This run uses the IHP SG13G2 PDK with a modified .lib file. The gates' delay, capacitance and power values were changed, so the results differ from those of the original IHP SG13G2. The other PDK files (.lef, .gds, wire RC) are unchanged.

## src/rtl/ibex_csr_access_ctrl.sv

```systemverilog
// Shares a bank of NumCsr CSR primitives between the core CSR unit (0) and debug (1),
// running each access as grant -> execute -> response. Define CSR_CTRL_RO_EN to honour ReadOnlyMask.
module ibex_csr_access_ctrl #(
  parameter int                NumCsr       = 8,
  parameter int                AddrWidth    = 3,
  parameter logic [NumCsr-1:0] ReadOnlyMask = '0
) (
  input  logic                   clk_i,
  input  logic                   rst_ni,
  input  logic [1:0]             req_i,
  input  logic [3:0]             op_i,
  input  logic [2*AddrWidth-1:0] addr_i,
  input  logic [63:0]            wdata_i,
  output logic [1:0]             gnt_o,
  output logic [1:0]             rvalid_o,
  output logic [31:0]            rdata_o,
  output logic                   err_o,
  output logic [NumCsr-1:0]      csr_wr_en_o,
  output logic [31:0]            csr_wr_data_o,
  input  logic [32*NumCsr-1:0]   csr_rd_data_i,
  input  logic [NumCsr-1:0]      csr_rd_error_i
);

  // Handshake: a requester raises req_i with op/addr/wdata stable and holds them until it
  // sees gnt_o (one cycle, IDLE only); rvalid_o[owner] pulses exactly two cycles after gnt_o.
  typedef enum logic [1:0] {IDLE = 2'd0, EXEC = 2'd1, RESP = 2'd2} state_e;

  localparam logic [1:0] OpRead  = 2'b00;
  localparam logic [1:0] OpWrite = 2'b01;
  localparam logic [1:0] OpSet   = 2'b10;
  localparam logic [1:0] OpClear = 2'b11;

  state_e                 state_q, state_d;
  logic                   owner_q, owner_d;
  logic [1:0]             op_q, op_d;
  logic [AddrWidth-1:0]   addr_q, addr_d;
  logic [31:0]            wdata_q, wdata_d;
  logic                   prio_q, prio_d;
  logic [1:0]             rvalid_q, rvalid_d;
  logic [31:0]            rdata_q, rdata_d;
  logic                   err_q, err_d;

  logic                   winner;
  logic [31:0]            old_val;
  logic [31:0]            new_val;
  logic                   old_err;
  logic                   in_range;
  logic                   ro_hit;
  logic                   do_write;

  // prio_q names the requester that wins a tie; it flips to the loser on every grant.
  assign winner = (req_i == 2'b11) ? prio_q : req_i[1];
  assign gnt_o  = (rst_ni && (state_q == IDLE) && (|req_i)) ? (winner ? 2'b10 : 2'b01) : 2'b00;

  always_comb begin
    old_val  = '0;
    old_err  = 1'b0;
    in_range = 1'b0;
    for (int k = 0; k < NumCsr; k++) begin
      if (addr_q == AddrWidth'(k)) begin
        old_val  = csr_rd_data_i[32*k +: 32];
        old_err  = csr_rd_error_i[k];
        in_range = 1'b1;
      end
    end
  end

`ifdef CSR_CTRL_RO_EN
  always_comb begin
    ro_hit = 1'b0;
    for (int k = 0; k < NumCsr; k++) begin
      if (addr_q == AddrWidth'(k)) begin
        ro_hit = ReadOnlyMask[k] && (op_q != OpRead);
      end
    end
  end
`else
  logic unused_ro_mask;
  assign unused_ro_mask = ^ReadOnlyMask;
  assign ro_hit         = 1'b0;
`endif

  always_comb begin
    unique case (op_q)
      OpWrite: new_val = wdata_q;
      OpSet:   new_val = old_val | wdata_q;
      OpClear: new_val = old_val & ~wdata_q;
      default: new_val = old_val;
    endcase
  end

  assign do_write = (state_q == EXEC) && (op_q != OpRead) && in_range && !ro_hit;

  always_comb begin
    csr_wr_en_o = '0;
    for (int k = 0; k < NumCsr; k++) begin
      csr_wr_en_o[k] = do_write && (addr_q == AddrWidth'(k));
    end
  end

  assign csr_wr_data_o = do_write ? new_val : 32'h0;

  assign rvalid_o = rvalid_q;
  assign rdata_o  = rdata_q;
  assign err_o    = err_q;

  always_comb begin
    state_d  = state_q;
    owner_d  = owner_q;
    op_d     = op_q;
    addr_d   = addr_q;
    wdata_d  = wdata_q;
    prio_d   = prio_q;
    rvalid_d = 2'b00;
    rdata_d  = 32'h0;
    err_d    = 1'b0;
    unique case (state_q)
      IDLE: begin
        if (|req_i) begin
          state_d = EXEC;
          owner_d = winner;
          op_d    = winner ? op_i[3:2] : op_i[1:0];
          addr_d  = winner ? addr_i[2*AddrWidth-1:AddrWidth] : addr_i[AddrWidth-1:0];
          wdata_d = winner ? wdata_i[63:32] : wdata_i[31:0];
          prio_d  = ~winner;
        end
      end
      EXEC: begin
        // Response carries the pre-write value; out-of-range reads return zero.
        state_d  = RESP;
        rvalid_d = owner_q ? 2'b10 : 2'b01;
        rdata_d  = old_val;
        err_d    = !in_range || ro_hit || old_err;
      end
      RESP:    state_d = IDLE;
      default: state_d = IDLE;
    endcase
  end

  always_ff @(posedge clk_i or negedge rst_ni) begin
    if (!rst_ni) begin
      state_q  <= IDLE;
      owner_q  <= 1'b0;
      op_q     <= OpRead;
      addr_q   <= '0;
      wdata_q  <= 32'h0;
      prio_q   <= 1'b0;
      rvalid_q <= 2'b00;
      rdata_q  <= 32'h0;
      err_q    <= 1'b0;
    end else begin
      state_q  <= state_d;
      owner_q  <= owner_d;
      op_q     <= op_d;
      addr_q   <= addr_d;
      wdata_q  <= wdata_d;
      prio_q   <= prio_d;
      rvalid_q <= rvalid_d;
      rdata_q  <= rdata_d;
      err_q    <= err_d;
    end
  end

endmodule

```

## config.mk

```make
export PLATFORM = ihp-sg13g2
export DESIGN_NAME = ibex_csr_access_ctrl
export DESIGN_NICKNAME = d
export VERILOG_FILES = /design/src/rtl/ibex_csr_access_ctrl.sv
export SDC_FILE = /design/constraint.sdc
export NUM_CORES = 1
export LEC_CHECK = 0
export BUFFER_PORTS_ARGS = -buffer_cell sg13g2_buf_2
export CORE_MARGIN = 20
export CORE_UTILIZATION = 30
export CTS_BUF_LIST = sg13g2_buf_8 sg13g2_buf_16
export DETAILED_ROUTE_END_ITERATION = 8
export HOLD_SLACK_MARGIN = 0.06
export LIB_FILES = /design/modified/sg13g2_stdcell_typ_1p20V_25C.lib
export PLACE_DENSITY = 0.59
export RECOVER_POWER = 25
export SYNTH_ARGS = -nofsm -noshare
export SYNTH_HDL_FRONTEND = slang
export SYNTH_SLANG_ARGS = --single-unit
```

## constraint.sdc

```tcl
create_clock -name clk_i -period 1.3 [get_ports clk_i]
set_clock_uncertainty 0.05 [all_clocks]
set_input_delay 0.26 -clock clk_i [delete_from_list [all_inputs] [get_ports clk_i]]
set_output_delay 0.26 -clock clk_i [all_outputs]
set_load 0.01 [all_outputs]
```

## ihp-sg13g2_excerpts/config.mk

```make
# Some lines of ihp-sg13g2/config.mk
# A value set with ?= is a default, which the design's own settings replace.
export DONT_USE_CELLS += \
sg13g2_lgcp_1 \
sg13g2_sighold \
sg13g2_slgcp_1 \
sg13g2_dfrbp_2
export IO_PLACER_V ?= Metal2
export IO_PLACER_H ?= Metal3
export MIN_ROUTING_LAYER    ?= Metal2
export MAX_ROUTING_LAYER    ?= Metal5
```

## ihp-sg13g2_excerpts/tech.lef

```lef
# Some lines of ihp-sg13g2/lef/sg13g2_tech.lef
LAYER Metal1
  TYPE ROUTING ;
  DIRECTION HORIZONTAL ;
  PITCH 0.42 ;
  WIDTH 0.16 ;
END Metal1
LAYER Metal2
  TYPE ROUTING ;
  DIRECTION VERTICAL ;
  PITCH 0.48 ;
  WIDTH 0.20 ;
END Metal2
LAYER Metal3
  TYPE ROUTING ;
  DIRECTION HORIZONTAL ;
  PITCH 0.42 ;
  WIDTH 0.20 ;
END Metal3
LAYER Metal4
  TYPE ROUTING ;
  DIRECTION VERTICAL ;
  PITCH 0.48 ;
  WIDTH 0.20 ;
END Metal4
LAYER Metal5
  TYPE ROUTING ;
  DIRECTION HORIZONTAL ;
  PITCH 0.42 ;
  WIDTH 0.20 ;
END Metal5
# Some lines of ihp-sg13g2/lef/sg13g2_stdcell.lef
SITE CoreSite
  CLASS CORE ;
  SIZE 0.48 BY 3.78 ;
END CoreSite
```

## ihp-sg13g2_excerpts/setRC.tcl

```tcl
# Some lines of ihp-sg13g2/setRC.tcl
# Resistance in kohm and capacitance in pF, per um of wire. Final timing uses extracted values instead.
set_layer_rc -layer Metal2 -resistance 2.53519E-03 -capacitance 1.69121E-04
set_layer_rc -layer Metal3 -resistance 1.54329E-03 -capacitance 1.82832E-04
set_layer_rc -layer Metal4 -resistance 6.31424E-04 -capacitance 1.66454E-04
set_layer_rc -layer Metal5 -resistance 6.84051E-04 -capacitance 8.57431E-05
set_wire_rc -signal -resistance 2.07259E-03 -capacitance 1.73072E-04
set_wire_rc -clock -resistance 2.48603E-03 -capacitance 1.44812E-04
```

## ihp-sg13g2_excerpts/modified/cells.lib

```liberty
/* modified .lib: these are not the original PDK's values */
/* Excerpt of the modified library that the flow read. Cells: for some kinds of gate, the type with
   the most total area after synthesis of the first run. It also covers part of the worst setup path
   after layout of the first run. Some of that path's arcs have their delay table, with only the
   index points near the path's slews and loads. Where several tables fit an arc's edges, the
   slowest sets its delay; tables that set no delay on this path are left out. Further tables are
   examples, with their first few index points only. Other cells, attributes and tables are omitted.
   */
/* /design/modified/sg13g2_stdcell_typ_1p20V_25C.lib (modified) */
library (sg13g2_stdcell_typ_1p20V_25C) {
  delay_model : table_lookup;
  capacitive_load_unit (1,pf);
  leakage_power_unit : "1pW";
  time_unit : "1ns";
  voltage_unit : "1V";
  nom_voltage : 1.2;
  power_lut_template (POWER_7x7ds1) {
    variable_1 : input_transition_time;
    variable_2 : total_output_net_capacitance;
  }
  lu_table_template (TIMING_DELAY_7x7ds1) {
    variable_1 : input_net_transition;
    variable_2 : total_output_net_capacitance;
  }
  power_lut_template (passive_POWER_7x1ds1) {
    variable_1 : input_transition_time;
  }
  cell (sg13g2_a22oi_1) {
    area : 10.8486;
    cell_leakage_power : 152.752;
    pin (Y) {
      direction : "output";
      function : "!((A1*A2)+(B1*B2))";
      timing () {
        related_pin : "B1";
        timing_sense : negative_unate;
        timing_type : combinational;
        when : "(A1 * !A2)";
        cell_rise (TIMING_DELAY_7x7ds1) {
          index_1 ("0.0186, 0.0966");
          index_2 ("0.001, 0.0234");
          values ( \
            "0.0359177, 0.11925", \
            "0.055184, 0.141893" \
          );
        }
      }
      internal_power () {
        related_pin : "B2";
        rise_power (POWER_7x7ds1) {
          index_1 ("0.0186, 0.0966, 0.174");
          index_2 ("0.001, 0.0234, 0.039");
          values ( \
            "0.0015775, 0.00172646, 0.00171927", \
            "0.00141607, 0.00158862, 0.00162545", \
            "0.00144802, 0.00157679, 0.00157158" \
          );
        }
      }
    }
    pin (A1) {
      direction : "input";
      capacitance : 0.00344501;
    }
    pin (A2) {
      direction : "input";
      capacitance : 0.00343622;
    }
    pin (B1) {
      direction : "input";
      capacitance : 0.00337204;
    }
    pin (B2) {
      direction : "input";
      capacitance : 0.00334708;
    }
  }
  cell (sg13g2_and2_1) {
    area : 9.072;
    cell_leakage_power : 115.592;
    pin (X) {
      direction : "output";
      function : "(A*B)";
    }
    pin (A) {
      direction : "input";
      capacitance : 0.00251713;
    }
    pin (B) {
      direction : "input";
      capacitance : 0.00251076;
    }
  }
  cell (sg13g2_and4_2) {
    area : 16.3296;
    pin (X) {
      direction : "output";
      function : "(A*B*C*D)";
      timing () {
        related_pin : "D";
        timing_sense : positive_unate;
        timing_type : combinational;
        cell_rise (TIMING_DELAY_7x7ds1) {
          index_1 ("0.0966, 0.174");
          index_2 ("0.001, 0.0468");
          values ( \
            "0.204464, 0.307761", \
            "0.227044, 0.331173" \
          );
        }
      }
    }
    pin (A) {
      direction : "input";
      capacitance : 0.00234993;
    }
    pin (B) {
      direction : "input";
      capacitance : 0.00246765;
    }
    pin (C) {
      direction : "input";
      capacitance : 0.00246549;
    }
    pin (D) {
      direction : "input";
      capacitance : 0.00247213;
    }
  }
  cell (sg13g2_buf_16) {
    area : 45.36;
    pin (X) {
      direction : "output";
      function : "A";
      timing () {
        related_pin : "A";
        timing_sense : positive_unate;
        timing_type : combinational;
        cell_rise (TIMING_DELAY_7x7ds1) {
          index_1 ("0.0186, 0.0966");
          index_2 ("0.001, 0.3744");
          values ( \
            "0.044216, 0.102654", \
            "0.0739519, 0.133333" \
          );
        }
      }
    }
    pin (A) {
      direction : "input";
      capacitance : 0.0190959;
    }
  }
  cell (sg13g2_buf_8) {
    area : 23.5872;
    cell_leakage_power : 685.763;
    pin (X) {
      direction : "output";
      function : "A";
    }
    pin (A) {
      direction : "input";
      capacitance : 0.00959367;
    }
  }
  cell (sg13g2_dfrbpq_1) {
    area : 48.9888;
    cell_leakage_power : 403.308;
    pin (Q) {
      direction : "output";
      function : "IQ";
    }
    pin (CLK) {
      direction : "input";
      capacitance : 0.00235423;
      internal_power () {
        rise_power (passive_POWER_7x1ds1) {
          index_1 ("0.0186, 0.0966");
          values ( \
            "0.0058548, 0.00565007" \
          );
        }
      }
    }
    pin (D) {
      direction : "input";
      capacitance : 0.00120668;
    }
    pin (RESET_B) {
      direction : "input";
      capacitance : 0.00432366;
    }
    ff (IQ,IQN) {
      clear : "RESET_B'";
      clocked_on : "CLK";
      next_state : "D";
    }
  }
  cell (sg13g2_dfrbpq_2) {
    area : 50.8032;
    pin (Q) {
      direction : "output";
      function : "IQ";
      timing () {
        related_pin : "CLK";
        timing_sense : non_unate;
        timing_type : rising_edge;
        cell_rise (TIMING_DELAY_7x7ds1) {
          index_1 ("0.0186, 0.0966, 0.174");
          index_2 ("0.001, 0.0468");
          values ( \
            "0.155755, 0.222498", \
            "0.190676, 0.25741", \
            "0.214565, 0.281284" \
          );
        }
      }
    }
    pin (CLK) {
      direction : "input";
      capacitance : 0.0023622;
    }
    pin (D) {
      direction : "input";
      capacitance : 0.00120979;
    }
    pin (RESET_B) {
      direction : "input";
      capacitance : 0.00436111;
    }
    ff (IQ,IQN) {
      clear : "RESET_B'";
      clocked_on : "CLK";
      next_state : "D";
    }
  }
  cell (sg13g2_inv_1) {
    area : 5.4432;
    cell_leakage_power : 66.1534;
    pin (Y) {
      direction : "output";
      function : "!(A)";
      timing () {
        related_pin : "A";
        timing_sense : negative_unate;
        timing_type : combinational;
        cell_rise (TIMING_DELAY_7x7ds1) {
          index_1 ("0.0186, 0.0966, 0.174");
          index_2 ("0.001, 0.0234, 0.039");
          values ( \
            "0.013984, 0.0577299, 0.0871332", \
            "0.0270867, 0.0866177, 0.117193", \
            "0.0336323, 0.1095, 0.143641" \
          );
        }
      }
    }
    pin (A) {
      direction : "input";
      capacitance : 0.00272408;
    }
  }
  cell (sg13g2_mux2_1) {
    area : 18.144;
    cell_leakage_power : 145.34;
    pin (X) {
      direction : "output";
      function : "(!S*A0)+(S*A1)";
      timing () {
        related_pin : "S";
        timing_sense : negative_unate;
        timing_type : combinational;
        when : "(A0 * !A1)";
        cell_fall (TIMING_DELAY_7x7ds1) {
          index_1 ("0.0186, 0.0966");
          index_2 ("0.001, 0.0234");
          values ( \
            "0.0928667, 0.137138", \
            "0.115235, 0.159458" \
          );
        }
      }
      internal_power () {
        related_pin : "S";
        rise_power (POWER_7x7ds1) {
          index_1 ("0.0186, 0.0966, 0.174");
          index_2 ("0.001, 0.0234, 0.039");
          values ( \
            "0.00862293, 0.0089845, 0.00901063", \
            "0.00853616, 0.00887939, 0.00893487", \
            "0.00850652, 0.00878249, 0.00884101" \
          );
        }
      }
    }
    pin (A0) {
      direction : "input";
      capacitance : 0.00266933;
    }
    pin (A1) {
      direction : "input";
      capacitance : 0.00276923;
    }
    pin (S) {
      direction : "input";
      capacitance : 0.0048483;
    }
  }
  cell (sg13g2_nand2_1) {
    area : 7.2576;
    cell_leakage_power : 45.4975;
    pin (Y) {
      direction : "output";
      function : "!(A*B)";
      timing () {
        related_pin : "A";
        timing_sense : negative_unate;
        timing_type : combinational;
        cell_rise (TIMING_DELAY_7x7ds1) {
          index_1 ("0.0186, 0.0966");
          index_2 ("0.001, 0.0234, 0.039");
          values ( \
            "0.0229452, 0.0877289, 0.131397", \
            "0.0441427, 0.130808, 0.176034" \
          );
        }
      }
    }
    pin (A) {
      direction : "input";
      capacitance : 0.00323224;
    }
    pin (B) {
      direction : "input";
      capacitance : 0.00333549;
    }
  }
  cell (sg13g2_nor2b_1) {
    area : 9.072;
    cell_leakage_power : 109.417;
    pin (Y) {
      direction : "output";
      function : "!(A+!B_N)";
      timing () {
        related_pin : "A";
        timing_sense : negative_unate;
        timing_type : combinational;
        cell_rise (TIMING_DELAY_7x7ds1) {
          index_1 ("0.0186, 0.0966");
          index_2 ("0.001, 0.0234");
          values ( \
            "0.0367349, 0.174812", \
            "0.0605843, 0.211494" \
          );
        }
      }
    }
    pin (A) {
      direction : "input";
      capacitance : 0.00298195;
    }
    pin (B_N) {
      direction : "input";
      capacitance : 0.00231125;
    }
  }
  cell (sg13g2_o21ai_1) {
    area : 9.072;
    cell_leakage_power : 110.177;
    pin (Y) {
      direction : "output";
      function : "!((A1+A2)*B1)";
      timing () {
        related_pin : "A1";
        timing_sense : negative_unate;
        timing_type : combinational;
        cell_fall (TIMING_DELAY_7x7ds1) {
          index_1 ("0.0186, 0.0966, 0.174");
          index_2 ("0.001, 0.0234, 0.039");
          values ( \
            "0.0278056, 0.0848304, 0.123658", \
            "0.0439273, 0.105933, 0.145041", \
            "0.0539316, 0.123779, 0.164432" \
          );
        }
      }
    }
    pin (A1) {
      direction : "input";
      capacitance : 0.00384357;
    }
    pin (A2) {
      direction : "input";
      capacitance : 0.00380828;
    }
    pin (B1) {
      direction : "input";
      capacitance : 0.00365898;
    }
  }
  cell (sg13g2_or2_1) {
    area : 9.072;
    cell_leakage_power : 70.0859;
    pin (X) {
      direction : "output";
      function : "(A+B)";
      timing () {
        related_pin : "A";
        timing_sense : positive_unate;
        timing_type : combinational;
        cell_rise (TIMING_DELAY_7x7ds1) {
          index_1 ("0.0186, 0.0966, 0.174");
          index_2 ("0.001, 0.0234, 0.039");
          values ( \
            "0.0563667, 0.122341, 0.165774", \
            "0.0935304, 0.160028, 0.203514", \
            "0.117497, 0.184864, 0.228309" \
          );
        }
      }
    }
    pin (A) {
      direction : "input";
      capacitance : 0.00286375;
    }
    pin (B) {
      direction : "input";
      capacitance : 0.00266466;
    }
  }
  cell (sg13g2_xnor2_1) {
    area : 14.5152;
    cell_leakage_power : 130.494;
    pin (Y) {
      direction : "output";
      function : "!(A^B)";
      timing () {
        related_pin : "A";
        timing_sense : non_unate;
        timing_type : combinational;
        cell_rise (TIMING_DELAY_7x7ds1) {
          index_1 ("0.0186, 0.0966, 0.174");
          index_2 ("0.001, 0.0234, 0.039");
          values ( \
            "0.0505884, 0.173366, 0.257003", \
            "0.0762022, 0.203282, 0.287257", \
            "0.0921139, 0.229121, 0.313822" \
          );
        }
      }
    }
    pin (A) {
      direction : "input";
      capacitance : 0.00466609;
    }
    pin (B) {
      direction : "input";
      capacitance : 0.0042233;
    }
  }
}
```

# results with the modified .lib
=== Cells and area after synthesis of the first run, for the excerpt's cell types ===
{| class="wikitable"
|+ Instances and area
! library cell !! count !! area (um^2)
|-
| dfrbpq_1 || 76 || 3723.1
|-
| mux2_1 || 46 || 834.6
|-
| a22oi_1 || 76 || 824.5
|-
| o21ai_1 || 85 || 771.1
|-
| nand2_1 || 81 || 587.9
|-
| nor2b_1 || 48 || 435.5
|-
| buf_8 || 17 || 401.0
|-
| and2_1 || 32 || 290.3
|-
| inv_1 || 37 || 201.4
|-
| xnor2_1 || 9 || 130.6
|-
| buf_16 || 1 || 45.4
|-
| or2_1 || 1 || 9.1
|-
| types not in the excerpt (22) || 266 || 2870.4
|-
| all cells || 775 || 11124.8
|}

=== Cell delays on the worst setup path of the routed design of the first run ===
Extracted parasitics: loads include the wires, and delays are computed at the effective capacitance, not at the whole load.

* Path type: register to output
* Clock arrival at the launching flip-flop: 0.2480 ns

{| class="wikitable"
|+ Arcs
! library cell !! timing arc !! edge in and out !! input wire delay (ns) !! input transition (ns) !! fanout !! output load (pF) !! cell delay (ns)
|-
| dfrbpq_2 || CLK to Q || rise to rise || 0.0000 || 0.0216 || 2 || 0.0220 || 0.1876
|-
| buf_8 || A to X || rise to rise || 0.0001 || 0.0525 || 2 || 0.0242 || 0.0643
|-
| buf_16 || A to X || rise to rise || 0.0003 || 0.0209 || 2 || 0.0265 || 0.0490
|-
| buf_1 || A to X || rise to rise || 0.0001 || 0.0162 || 1 || 0.0244 || 0.0923
|-
| buf_16 || A to X || rise to rise || 0.0004 || 0.0834 || 7 || 0.0694 || 0.0790
|-
| mux2_1 || S to X || rise to fall || 0.0025 || 0.0261 || 1 || 0.0060 || 0.1049
|-
| a22oi_1 || B1 to Y || fall to rise || 0.0001 || 0.0282 || 1 || 0.0181 || 0.1020
|-
| and4_2 || D to X || rise to rise || 0.0004 || 0.1151 || 2 || 0.0162 || 0.2440
|-
| o21ai_1 || A1 to Y || rise to fall || 0.0003 || 0.0681 || 1 || 0.0055 || 0.0502
|-
| buf_2 || A to X || fall to fall || 0.0001 || 0.0329 || 1 || 0.0177 || 0.0711
|}

* Arrival: 1.2970 ns
* Data required time: 0.9900 ns
* Path slack: -0.3070 ns

# results with the modified .lib
==> results of run 1 <==
layout make-up:
class	count	area [µm²]	area share
sequential	76	3729	0.2086
inverter	39	232.2	0.01299
clock inverter	4	21.77	0.001218
clock buffer	17	749.3	0.04193
multi-input combinational	590	6305	0.3528
timing repair buffer	644	6835	0.3824
repair_timing:
action / 4_1_cts / 5_1_grt
endpoints found under the setup margin: 40 / 42
setup buffers: 33 / 31
resized for setup: 65 / 97
hold buffers: 0 / 2
pin swaps: 33 / 61
hold endpoints to repair: 0 / 1
state kept, by name (all words and copies together) (netlist names):
name / flops
wdata_q: 32
addr_q: 3
state_q: 2
rdata_o: 32
owner_q: 1
err_o: 1
op_q: 2
rvalid_o: 2
prio_q: 1
path summary, 6_finish.rpt:
check | slack (ns) | cells after the start | end
min | 0.11 | 3 | wdata_q[13]$_DFFE_PN0P_
min reg2reg | 0.21 | 1 | rvalid_o[0]$_DFF_PN0_
max reg2reg | -0.24 | 20 | rdata_o[2]$_DFF_PN0_
min in group asynchronous | 0.24 | 1 | rvalid_o[0]$_DFF_PN0_
max in group asynchronous | 0.54 | 4 | rdata_o[12]$_DFF_PN0_
max | -0.31 | 9 | csr_wr_data_o[14]
worst min-delay path, cell delays in order:
cell	delay, ns
buf_2	0.05
a22oi_1	0.04
o21ai_1	0.02
per-stage QoR:
stage / area (µm²) / hold slack [ns]
3_3_place_gp: 15470 / 0.1981
2_1_floorplan: 11130 / 0.1790
3_5_place_dp: 15470 / 0.1994
6_report: 17870 / 0.1113
4_1_cts: 16890 / 0.08196
5_1_grt: 17870 / 0.06196
routing by layer:
layer	GRT usage	vias up	part of all wire
Metal1	-	3986	-
Metal2	0.2417	3551	0.47
Metal3	0.1982	213	0.50
Metal4	0.002172	0	0.029
Metal5	0	-	0
logic make-up after synthesis:
| kind of cell | count (synthesis) | synth area share |
|---|---|---|
| AOI/OAI and AO/OA | 178 | 0.1604 |
| buffers and inverters | 109 | 0.1119 |
| and+or+nand+nor | 350 | 0.2823 |
| xor gates and xnor gates | 9 | 0.01174 |
| DFF | 76 | 0.3347 |
| muxes | 53 | 0.09900 |
layout by cell type (no fill, tap or decap), types with 9 or more instances in the layout:
master,instances
a22oi_1,76
buf_16,32
buf_2,448
nand2b_1,30
nand3_1,61
nand2_1,79
mux2_1,46
buf_1,125
xnor2_1,9
o21ai_1,85
nor2_1,40
and2_1,31
dfrbpq_1,73
buf_4,16
nor2b_1,43
and4_2,15
inv_1,40
buf_8,38
power breakdown:
group	switching, mW	total [mW]	internal, mW
combinational	5.45	10.2	4.79
clock	0.775	2.45	1.67
sequential	0.338	2.84	2.50
==> metrics.md, run 1 <==
| Metric | Value |
|---|---|
| Via count | 7,750 |
| Metal3 wire len | 23,240 µm |
| Gr ovfl total | 0 |
| CP max FO | 7 |
| DIE AREA | 0.05410 mm² |
| # nets final | 1,710 |
| RSZ-0062 raised after global routing | true |
| FP Rows | 50 |
| Ys flop type | dfrbpq_1 |
| Setup ws final | -0.3070 ns |
| Post-synth top area cell | dfrbpq_1 |
| Non-Filler Instances | 1,370 |
| Mapped Avg Cell Area | 14.36 µm² |
| Total Power | 15.53 mW |
| Tap cells | 0 |
| Post-Place Setup Slack | -0.1228 ns |
| Port Buffer Count | 418 |
| Post-DR wirelength/cell | 34.15 µm |
| Ant diodes | 0 |
| Synth cell types | 34 |
| Syn_nets | 1,117 |
| GR Util All Layers | 0.1095 |
| Max cap viols | 0 |
| CTS buffer count | 17 |
| Failing checks | fanout limit, setup timing |
| First-pass GRT wire length | 64,480 µm |
| Placed insts | 1,285 |
| H-tree level count | 4 |
| Die width | 232.6 µm |
| Drt pass-1 iters | 5 |
| Critical path class | flip-flop to output port |
| Status | finished with violations |
| Clock Pin Slew Worst Setup and Hold Paths | 0.02 ns |
| Minimum clock period after layout | 1.607 ns |
| Placer Congestion | 0.6652 |
| Largest net degree at the start of global routing | 17 |
| Worst Path Buf+Inv | 5 |
| Crit. Startpoint | addr_q[2]$_DFFE_PN0P_ |
| Mapped Area | 0.01113 mm² |
| Initial antenna violation count | 0 |
| Metal2 WL | 22,190 µm |
| Worst-margin pin slew | 0.2452 ns |
| Post-synthesis sequential area ratio | 0.3347 |
| Vias in the first global route | 8,073 |
| DIE HEIGHT | 232.6 µm |
| 1st-iter DRT viols | 454 |
| Count leader, synth | o21ai_1 |
| Metal4 routed wirelength | 1367 µm |
| Crit path max-delay family | buffers and inverters |
| Drt drc | 0 |
| DP HPWL | 40,040 µm |
| Min-delay src | wdata_i[45] |
| Reg2Reg Launch Point | addr_q[1]$_DFFE_PN0P_ |
| Fmax | 622.3 MHz |
| CTS tree | built |
| Max incr delay on CP | 0.24 ns |
| Top post-synthesis cells by count | 85 x o21ai_1, 81 x nand2_1, 76 x a22oi_1, 76 x dfrbpq_1, 61 x nand3_1 |
| Flops & latches, synth | 76 |
| Share of layout cells above drive strength 1 | 0.4285 |
| Worst path cell trace | buf_8, buf_16, buf_1, buf_16, mux2_1, a22oi_1, and4_2, o21ai_1, buf_2 |
| Synth warn | 1 |
| DRT Wirelength | 46,790 µm |
| Detail Route Antenna Nets | 0 |
| Fillers | 2,229 |
| Crit. End Element | output port |
| Final setup viols | 41 |
| Final hold viol count | 0 |
| Top Ports | 419 |
| Core Util, Final | 0.4925 |
| Ranking of synthesized cells by area | dfrbpq_1 33%, mux2_1 7.5%, a22oi_1 7.4% |
| Worst Setup Start Kind | flip-flop |
| Area Growth Syn to Fin | 60.61% |
| Slowest stage cell, crit path | and4_2 |
| Insertion delay to the later sink of the worst-skew pair | 0.25 ns |
| PwrDens | 869.1 mW/mm² |
| Clk root buf | buf_8 |
| Fin Setup TNS | -7.778 ns |
| P_leak | 1223 nW |
| Tcrit/Tclk final | 1.236 |
| Hold WC Path Type | input pin to flip-flop |
| Worst Path Required | 0.99 ns |
| Slew headroom | 0.9022 |
| Cells after synthesis | 775 |
| Arr. time, crit path | 1.30 ns |
| Pins Over Slew Limit | 0 |
| Pins over their fanout limit | 1 |
| CP dominant cell by count | buf_16 |
| Starting Density | 0.3066 |
| VDD IR max | 0.01776 V |
| Core Footprint | 0.03629 mm² |
| Top-area cell type share of the netlist area | 0.3347 |
| CTS Sinks | 76 |
| Vias/cell | 5.657 |
| CTS Buffer Depth | 2 |
No activity file was read; power rests on OpenSTA's default activity.
==> run 2: changes to the inputs <==
--- a/config.mk
+++ b/config.mk
@@ -16,2 +16,3 @@
 export RECOVER_POWER = 25
+export SKIP_LAST_GASP = 1
 export SYNTH_ARGS = -nofsm -noshare
==> constraint.sdc (replaced) <==
create_clock -name clk_i -period 1.3 [get_ports clk_i]
set_clock_uncertainty 0.05 [all_clocks]
set_input_delay 0 -clock clk_i [delete_from_list [all_inputs] [get_ports clk_i]]
set_output_delay 0 -clock clk_i [all_outputs]
set_load 0.01 [all_outputs]
# results with the modified .lib
==> run 2 against run 1 <==
Against the previous run: die area did not move; combinational power hardly changed; routed wire length grew 5.4%; the run still ends with fanout limit, setup timing unresolved; design area rose by 8.1%; sequential power hardly changed; total power is 1.1% higher; flip-flop and latch count is the same; via count rose by 7.2%; non-clock buffer count up 88; critical path depth rose by 1; register-to-register slack gained 0.28 ns.
==> metrics.md, run 2 (synthesis gave the netlist of run 1 again) <==
| Metric | Value |
|---|---|
| Status | finished with violations (unchanged) |
| Failing checks | fanout limit, setup timing (unchanged) |
| Hold WC Path Type | input pin to flip-flop (unchanged) |
| Worst Setup Start Kind | flip-flop (unchanged) |
| 1st-iter DRT viols | 536 (was 454) |
| PwrDens | 813.3 mW/mm² (was 869.1 mW/mm²) |
| Reg2Reg Launch Point | addr_q[2]$_DFFE_PN0P_ (was addr_q[1]$_DFFE_PN0P_) |
| # nets final | 1,798 (was 1,710) |
| Via count | 8,311 (was 7,750) |
| Area Growth Syn to Fin | 73.54% (was 60.61%) |
| Share of layout cells above drive strength 1 | 0.3731 (was 0.4285) |
| RSZ-0062 raised after global routing | true (unchanged) |
| Setup ws final | -0.1363 ns (was -0.3070 ns) |
| Starting Density | 0.3066 (unchanged) |
| Reg2Reg Depth | 12 (was 20) |
| Insertion delay to the later sink of the worst-skew pair | 0.24 ns (was 0.25 ns) |
| Vias in the first global route | 8,375 (was 8,073) |
| CTS buffer count | 17 (unchanged) |
| GR Util All Layers | 0.1147 (was 0.1095) |
| VDD IR max | 0.01089 V (was 0.01776 V) |
| Final hold viol count | 0 (unchanged) |
| FP Rows | 50 (unchanged) |
| R2r setup slk | 0.04 ns (was -0.24 ns) |
| Max incr delay on CP | 0.31 ns (was 0.24 ns) |
| Worst-margin pin slew | 0.3236 ns (was 0.2452 ns) |
| Most common cell after layout, fill and taps aside | buf_2 (unchanged) |
| Placer Congestion | 0.6582 (was 0.6652) |
| Final setup viols | 14 (was 41) |
| Drt pass-1 iters | 5 (unchanged) |
| FF/Latch Area | 0.003729 mm² (unchanged) |
| Tcrit/Tclk final | 1.105 (was 1.236) |
| Core Util, Final | 0.5322 (was 0.4925) |
| Drt drc | 0 (unchanged) |
| Multi-input gate area | 0.006310 mm² (was 0.006305 mm²) |
| Tap cells | 0 (unchanged) |
| Top Ports | 419 (unchanged) |
| Crit. End Element | output port (unchanged) |
| Fmax | 696.2 MHz (was 622.3 MHz) |
| Net switching power | 6.619 mW (was 6.566 mW) |
| Largest net degree at the start of global routing | 17 (unchanged) |
| Fin Setup TNS | -0.6315 ns (was -7.778 ns) |
| Sequential Power Share | 0.182 (was 0.183) |
| Vias/cell | 5.700 (was 5.657) |
| Slew headroom | 0.8710 (was 0.9022) |
| Max cap viols | 0 (unchanged) |
| CP max FO | 8 (was 7) |
| Sw Share | 0.4215 (was 0.4227) |
| Post-Place Setup Slack | -0.1102 ns (was -0.1228 ns) |
| First-pass GRT wire length | 67,410 µm (was 64,480 µm) |
| Critical path class | flip-flop to output port (unchanged) |
| H-tree level count | 4 (unchanged) |
| Clock power share | 0.158 (about the same) |
| Core Footprint | 0.03629 mm² (unchanged) |
| Clk root buf | buf_8 (unchanged) |
| Post-DR wirelength/cell | 33.81 µm (was 34.15 µm) |
| DIE AREA | 0.05410 mm² (unchanged) |
| Pins Over Slew Limit | 0 (unchanged) |
| P_leak | 1175 nW (was 1223 nW) |
| Pins over their fanout limit | 1 (unchanged) |
| DRT Wirelength | 49,300 µm (was 46,790 µm) |
| Clock Pin Slew Worst Setup and Hold Paths | 0.02 ns (about the same) |
| Worst Path Required | 1.25 ns (was 0.99 ns) |
| CTS Sinks | 76 (unchanged) |
| Initial antenna violation count | 0 (unchanged) |
| CTS tree | built (unchanged) |
| Slowest stage cell, crit path | nand4_1 (was and4_2) |
| Detail Route Antenna Nets | 0 (unchanged) |
| Min-delay src | csr_rd_error_i[7] (was wdata_i[45]) |
| Final instance area | 0.01931 mm² (was 0.01787 mm²) |
| Hold Path Sink | err_o$_DFF_PN0_ (was wdata_q[13]$_DFFE_PN0P_) |
| Ant diodes | 0 (unchanged) |
| DIE HEIGHT | 232.6 µm (unchanged) |
| Gr ovfl total | 0 (unchanged) |
| Hold Worst Slack | 0.06027 ns (was 0.1113 ns) |
| DP HPWL | 39,910 µm (was 40,040 µm) |
| Most frequent cells in the layout | 425 x buf_2, 145 x buf_1, 111 x dlygate4sd3_1 (was 448 x buf_2, 125 x buf_1, 85 x o21ai_1) |
| Gate power share | 0.660 (was 0.659) |
| CTS Buffer Depth | 2 (unchanged) |
| Arr. time, crit path | 1.39 ns (was 1.30 ns) |
| Fillers | 2,085 (was 2,229) |
| CP dominant cell by count | buf_16 (unchanged) |
| FF-to-FF End | rdata_o[1]$_DFF_PN0_ (was rdata_o[2]$_DFF_PN0_) |
| Minimum clock period after layout | 1.436 ns (was 1.607 ns) |
| Port Buffer Count | 418 (unchanged) |
| Die width | 232.6 µm (unchanged) |
| Post-DP Area | 0.01505 mm² (was 0.01547 mm²) |
| Worst Hold Depth | 5 (was 3) |
| Cell-internal power | 9.084 mW (was 8.965 mW) |
| Worst path cell trace | buf_8, buf_16, buf_16, buf_16, nand2b_1, nand3_1, nand4_1, buf_1, o21ai_1, buf_2 (was buf_8, buf_16, buf_1, buf_16, mux2_1, a22oi_1, and4_2, o21ai_1, buf_2) |
==> run 2: how the worst max path moves through the flow <==
stage / from / to / slack [ns] / cells after the start
after global routing: addr_q[2]$_DFFE_PN0P_ / csr_wr_data_o[21] / -0.21 / 10
after floorplan: addr_q[0]$_DFFE_PN0P_ / rdata_o[11]$_DFF_PN0_ / 0.41 / 6
final: addr_q[2]$_DFFE_PN0P_ / csr_wr_data_o[21] / -0.14 / 10
after CTS: addr_q[2]$_DFFE_PN0P_ / csr_wr_data_o[21] / -0.13 / 10
after detailed placement: addr_q[2]$_DFFE_PN0P_ / rdata_o[21]$_DFF_PN0_ / -0.11 / 9
after global placement: addr_q[2]$_DFFE_PN0P_ / rdata_o[21]$_DFF_PN0_ / -0.009 / 8
==> run 2: metal layers <==
| layer | vias up | wire, µm | track usage |
|---|---|---|---|
| Metal5 | - | 0 | 0 |
| Metal4 | 0 | 1857 | 0.002253 |
| Metal1 | 4155 | - | - |
| Metal3 | 252 | 24220 | 0.2050 |
| Metal2 | 3904 | 23220 | 0.2563 |
==> run 2: area by class of cell <==
type | instances | area share
inverters | 39 | 0.01156
repair buffers | 732 | 0.4286
flip-flops and latches | 76 | 0.1931
multi-input cells | 590 | 0.3268
clock inverters | 4 | 0.001127
clock buffers | 17 | 0.03880
==> run 2: through the flow <==
step           std cells  power (mW)
2_1_floorplan        775       7.651
3_3_place_gp        1268       10.32
3_5_place_dp        1269       10.41
4_1_cts             1420       14.16
5_1_grt             1458       16.77
6_report            1458       15.70
==> run 2: worst max-delay path: cells and delay by family (launching register included) <==
family                 cells  cell delay (ns)
AO/OA/AOI/OAI              1             0.08
buffers and inverters      6             0.45
AND/OR/NAND/NOR            3             0.45
flip-flops                 1             0.18
==> run 2: what timing repair did <==
item                                    CTS  global route
pin swaps                                31            69
resized for setup                        75           106
hold endpoints to repair                 62             2
hold buffers                            109             3
endpoints found under the setup margin   38            66
setup buffers                            21            36
==> run 2: power groups by stage <==
stage,Clock [mW],Sequential [mW],Combinational [mW]
after CTS,2.51,2.86,8.79
after floorplan,0,2.84,4.81
after global routing,2.61,2.92,11.2
after global placement,0,2.85,7.47
after detailed placement,0,2.86,7.55
final,2.48,2.85,10.4
==> run 3: changes to the inputs <==
RECOVER_POWER = not set   (was 25)
# results with the modified .lib
==> run 3 against run 2 <==
Against the previous run: maximum frequency increased by 0.26%; core utilization increased by 0.18 points; sequential power about the same; routed wire length is 0.11% higher; clock power hardly changed; sequential share of layout area shrank 0.063 points; via count grew 0.73%; flip-flop and latch count unchanged; the run still ends with fanout limit, setup timing unresolved; global-route usage stayed put; setup slack better by 0.0037 ns; design area grew 0.33%; clock-buffer cell count unchanged.
==> metrics.md, run 3 (synthesis gave the netlist of run 1 again) <==
| Metric | Value |
|---|---|
| Hold Worst Slack | 0.06039 ns (was 0.06027 ns) |
| Final setup viols | 13 (was 14) |
| Tap cells | 0 (unchanged) |
| Failing checks | fanout limit, setup timing (unchanged) |
| Largest net degree at the start of global routing | 17 (unchanged) |
| Starting Density | 0.3066 (unchanged) |
| Area Growth Syn to Fin | 74.11% (was 73.54%) |
| Status | finished with violations (unchanged) |
| GR Util All Layers | 0.1147 (unchanged) |
| Pins over their fanout limit | 1 (unchanged) |
| Worst Path Required | 1.25 ns (about the same) |
| RSZ-0062 raised after global routing | true (unchanged) |
| Fillers | 2,070 (was 2,085) |
| FF/Latch Area | 0.003729 mm² (unchanged) |
| CTS Buffer Depth | 2 (unchanged) |
| Port Buffer Count | 418 (unchanged) |
| Metal3 wire len | 24,270 µm (was 24,220 µm) |
| PwrDens | 816.0 mW/mm² (was 813.3 mW/mm²) |
| Worst Hold Depth | 5 (unchanged) |
| Worst Setup Start Kind | flip-flop (unchanged) |
| Vias/cell | 5.742 (was 5.700) |
| CTS Sinks | 76 (unchanged) |
| Reg2Reg Depth | 12 (unchanged) |
| Clk root buf | buf_8 (unchanged) |
| Via count | 8,372 (was 8,311) |
| 1st-iter DRT viols | 499 (was 536) |
| P_leak | 1175 nW (about the same) |
| Setup ws final | -0.1326 ns (was -0.1363 ns) |
| Crit. End Element | output port (unchanged) |
| FP Rows | 50 (unchanged) |
| FF-to-FF End | rdata_o[1]$_DFF_PN0_ (unchanged) |
| VDD IR max | 0.009862 V (was 0.01089 V) |
| DIE HEIGHT | 232.6 µm (unchanged) |
| Min-delay src | csr_rd_error_i[7] (unchanged) |
| Placed insts | 1,269 (unchanged) |
| DP HPWL | 39,910 µm (unchanged) |
| Core Footprint | 0.03629 mm² (unchanged) |
| DRT Wirelength | 49,350 µm (was 49,300 µm) |
| DIE AREA | 0.05410 mm² (unchanged) |
| Hold WC Path Type | input pin to flip-flop (unchanged) |
| Metal4 routed wirelength | 2075 µm (was 1857 µm) |
| Detail Route Antenna Nets | 0 (unchanged) |
| Vias in the first global route | 8,375 (unchanged) |
| Fin Setup TNS | -0.6447 ns (was -0.6315 ns) |
| CTS tree | built (unchanged) |
| Reg2Reg Launch Point | addr_q[2]$_DFFE_PN0P_ (unchanged) |
| Metal2 WL | 23,000 µm (was 23,220 µm) |
| Placer Congestion | 0.6582 (unchanged) |
| Pins Over Slew Limit | 0 (unchanged) |
| CTS buffer count | 17 (unchanged) |
| Max cap viols | 0 (unchanged) |
| First-pass GRT wire length | 67,410 µm (unchanged) |
| Non-Filler Instances | 1,458 (unchanged) |
| Gr ovfl total | 0 (unchanged) |
| Worst-margin pin slew | 0.3259 ns (was 0.3236 ns) |
| # nets final | 1,798 (unchanged) |
| Arr. time, crit path | 1.38 ns (was 1.39 ns) |
| Drt pass-1 iters | 5 (unchanged) |
| Post-DR wirelength/cell | 33.85 µm (was 33.81 µm) |
| Total Power | 15.81 mW (was 15.70 mW) |
| Hold Path Sink | err_o$_DFF_PN0_ (unchanged) |
| Drt drc | 0 (unchanged) |
| R2r setup slk | 0.03 ns (was 0.04 ns) |
| Post-DP Area | 0.01505 mm² (unchanged) |
| Clock Pin Slew Worst Setup and Hold Paths | 0.02 ns (about the same) |
| Multi-input gate area | 0.006310 mm² (unchanged) |
| Initial antenna violation count | 0 (unchanged) |
| Die width | 232.6 µm (unchanged) |
| Final instance area | 0.01937 mm² (was 0.01931 mm²) |
| Tcrit/Tclk final | 1.102 (was 1.105) |
| CP max FO | 8 (unchanged) |
| Slew headroom | 0.8700 (was 0.8710) |
| H-tree level count | 4 (unchanged) |
| Ant diodes | 0 (unchanged) |
| Top Ports | 419 (unchanged) |
| Most common cell after layout, fill and taps aside | buf_2 (unchanged) |
| Final hold viol count | 0 (unchanged) |
| Critical path class | flip-flop to output port (unchanged) |
| Most frequent cells in the layout | 460 x buf_2, 111 x dlygate4sd3_1, 110 x buf_1 (was 425 x buf_2, 145 x buf_1, 111 x dlygate4sd3_1) |
| Share of layout cells above drive strength 1 | 0.3971 (was 0.3731) |
| Fmax | 698.0 MHz (was 696.2 MHz) |
| Insertion delay to the later sink of the worst-skew pair | 0.24 ns (about the same) |
| Minimum clock period after layout | 1.433 ns (was 1.436 ns) |
-- run 3: where the power goes --
group | switching (mW) | total, mW | internal (mW)
combinational | 5.48 | 10.5 | 4.99
clock | 0.810 | 2.48 | 1.67
sequential | 0.355 | 2.86 | 2.50
-- run 3: worst max-delay path, stage by stage, from the launching register on --
cell      delay (ns)
dfrbpq_2        0.18
buf_8           0.07
buf_16          0.06
buf_16          0.06
buf_16          0.05
nand2b_1        0.08
nand3_1         0.06
nand4_1         0.31
buf_1           0.13
o21ai_1         0.07
buf_2           0.08
-- run 3: stage by stage --
step | util | setup slack, ns
after global placement | 0.4146 | -0.008851
final | 0.5339 | -0.1326
after global routing | 0.5339 | -0.2111
after CTS | 0.4994 | -0.1259
after detailed placement | 0.4148 | -0.1102
after floorplan | - | 0.4065
-- run 3: layout make-up --
type,count,share of cell area
repair buffers,732,0.4305
clock buffers,17,0.03868
multi-input cells,590,0.3257
flip-flops and latches,76,0.1925
clock inverters,4,0.001124
inverters,39,0.01152
-- run 3: worst max-delay path by stage --
stage | start | end | slack (ns)
global route | addr_q[2]$_DFFE_PN0P_ | csr_wr_data_o[21] | -0.21
global placement | addr_q[2]$_DFFE_PN0P_ | rdata_o[21]$_DFF_PN0_ | -0.009
CTS | addr_q[2]$_DFFE_PN0P_ | csr_wr_data_o[21] | -0.13
floorplan | addr_q[0]$_DFFE_PN0P_ | rdata_o[11]$_DFF_PN0_ | 0.41
finish | addr_q[2]$_DFFE_PN0P_ | csr_wr_data_o[21] | -0.13
detailed placement | addr_q[2]$_DFFE_PN0P_ | rdata_o[21]$_DFF_PN0_ | -0.11
-- run 3: timing repair --
item / in CTS / in global routing
hold buffers: 109 / 3
setup endpoints to repair: 38 / 66
setup buffers: 21 / 36
gates resized for setup: 75 / 106
endpoints found under the hold margin: 62 / 2
pin swaps: 31 / 69
-- run 3: per-layer routing --
metal	up-vias	global-route usage	part of all wire
Metal5	-	0	0.00016
Metal2	3946	0.2563	0.47
Metal4	2	0.002253	0.042
Metal1	4155	-	-
Metal3	269	0.2050	0.49
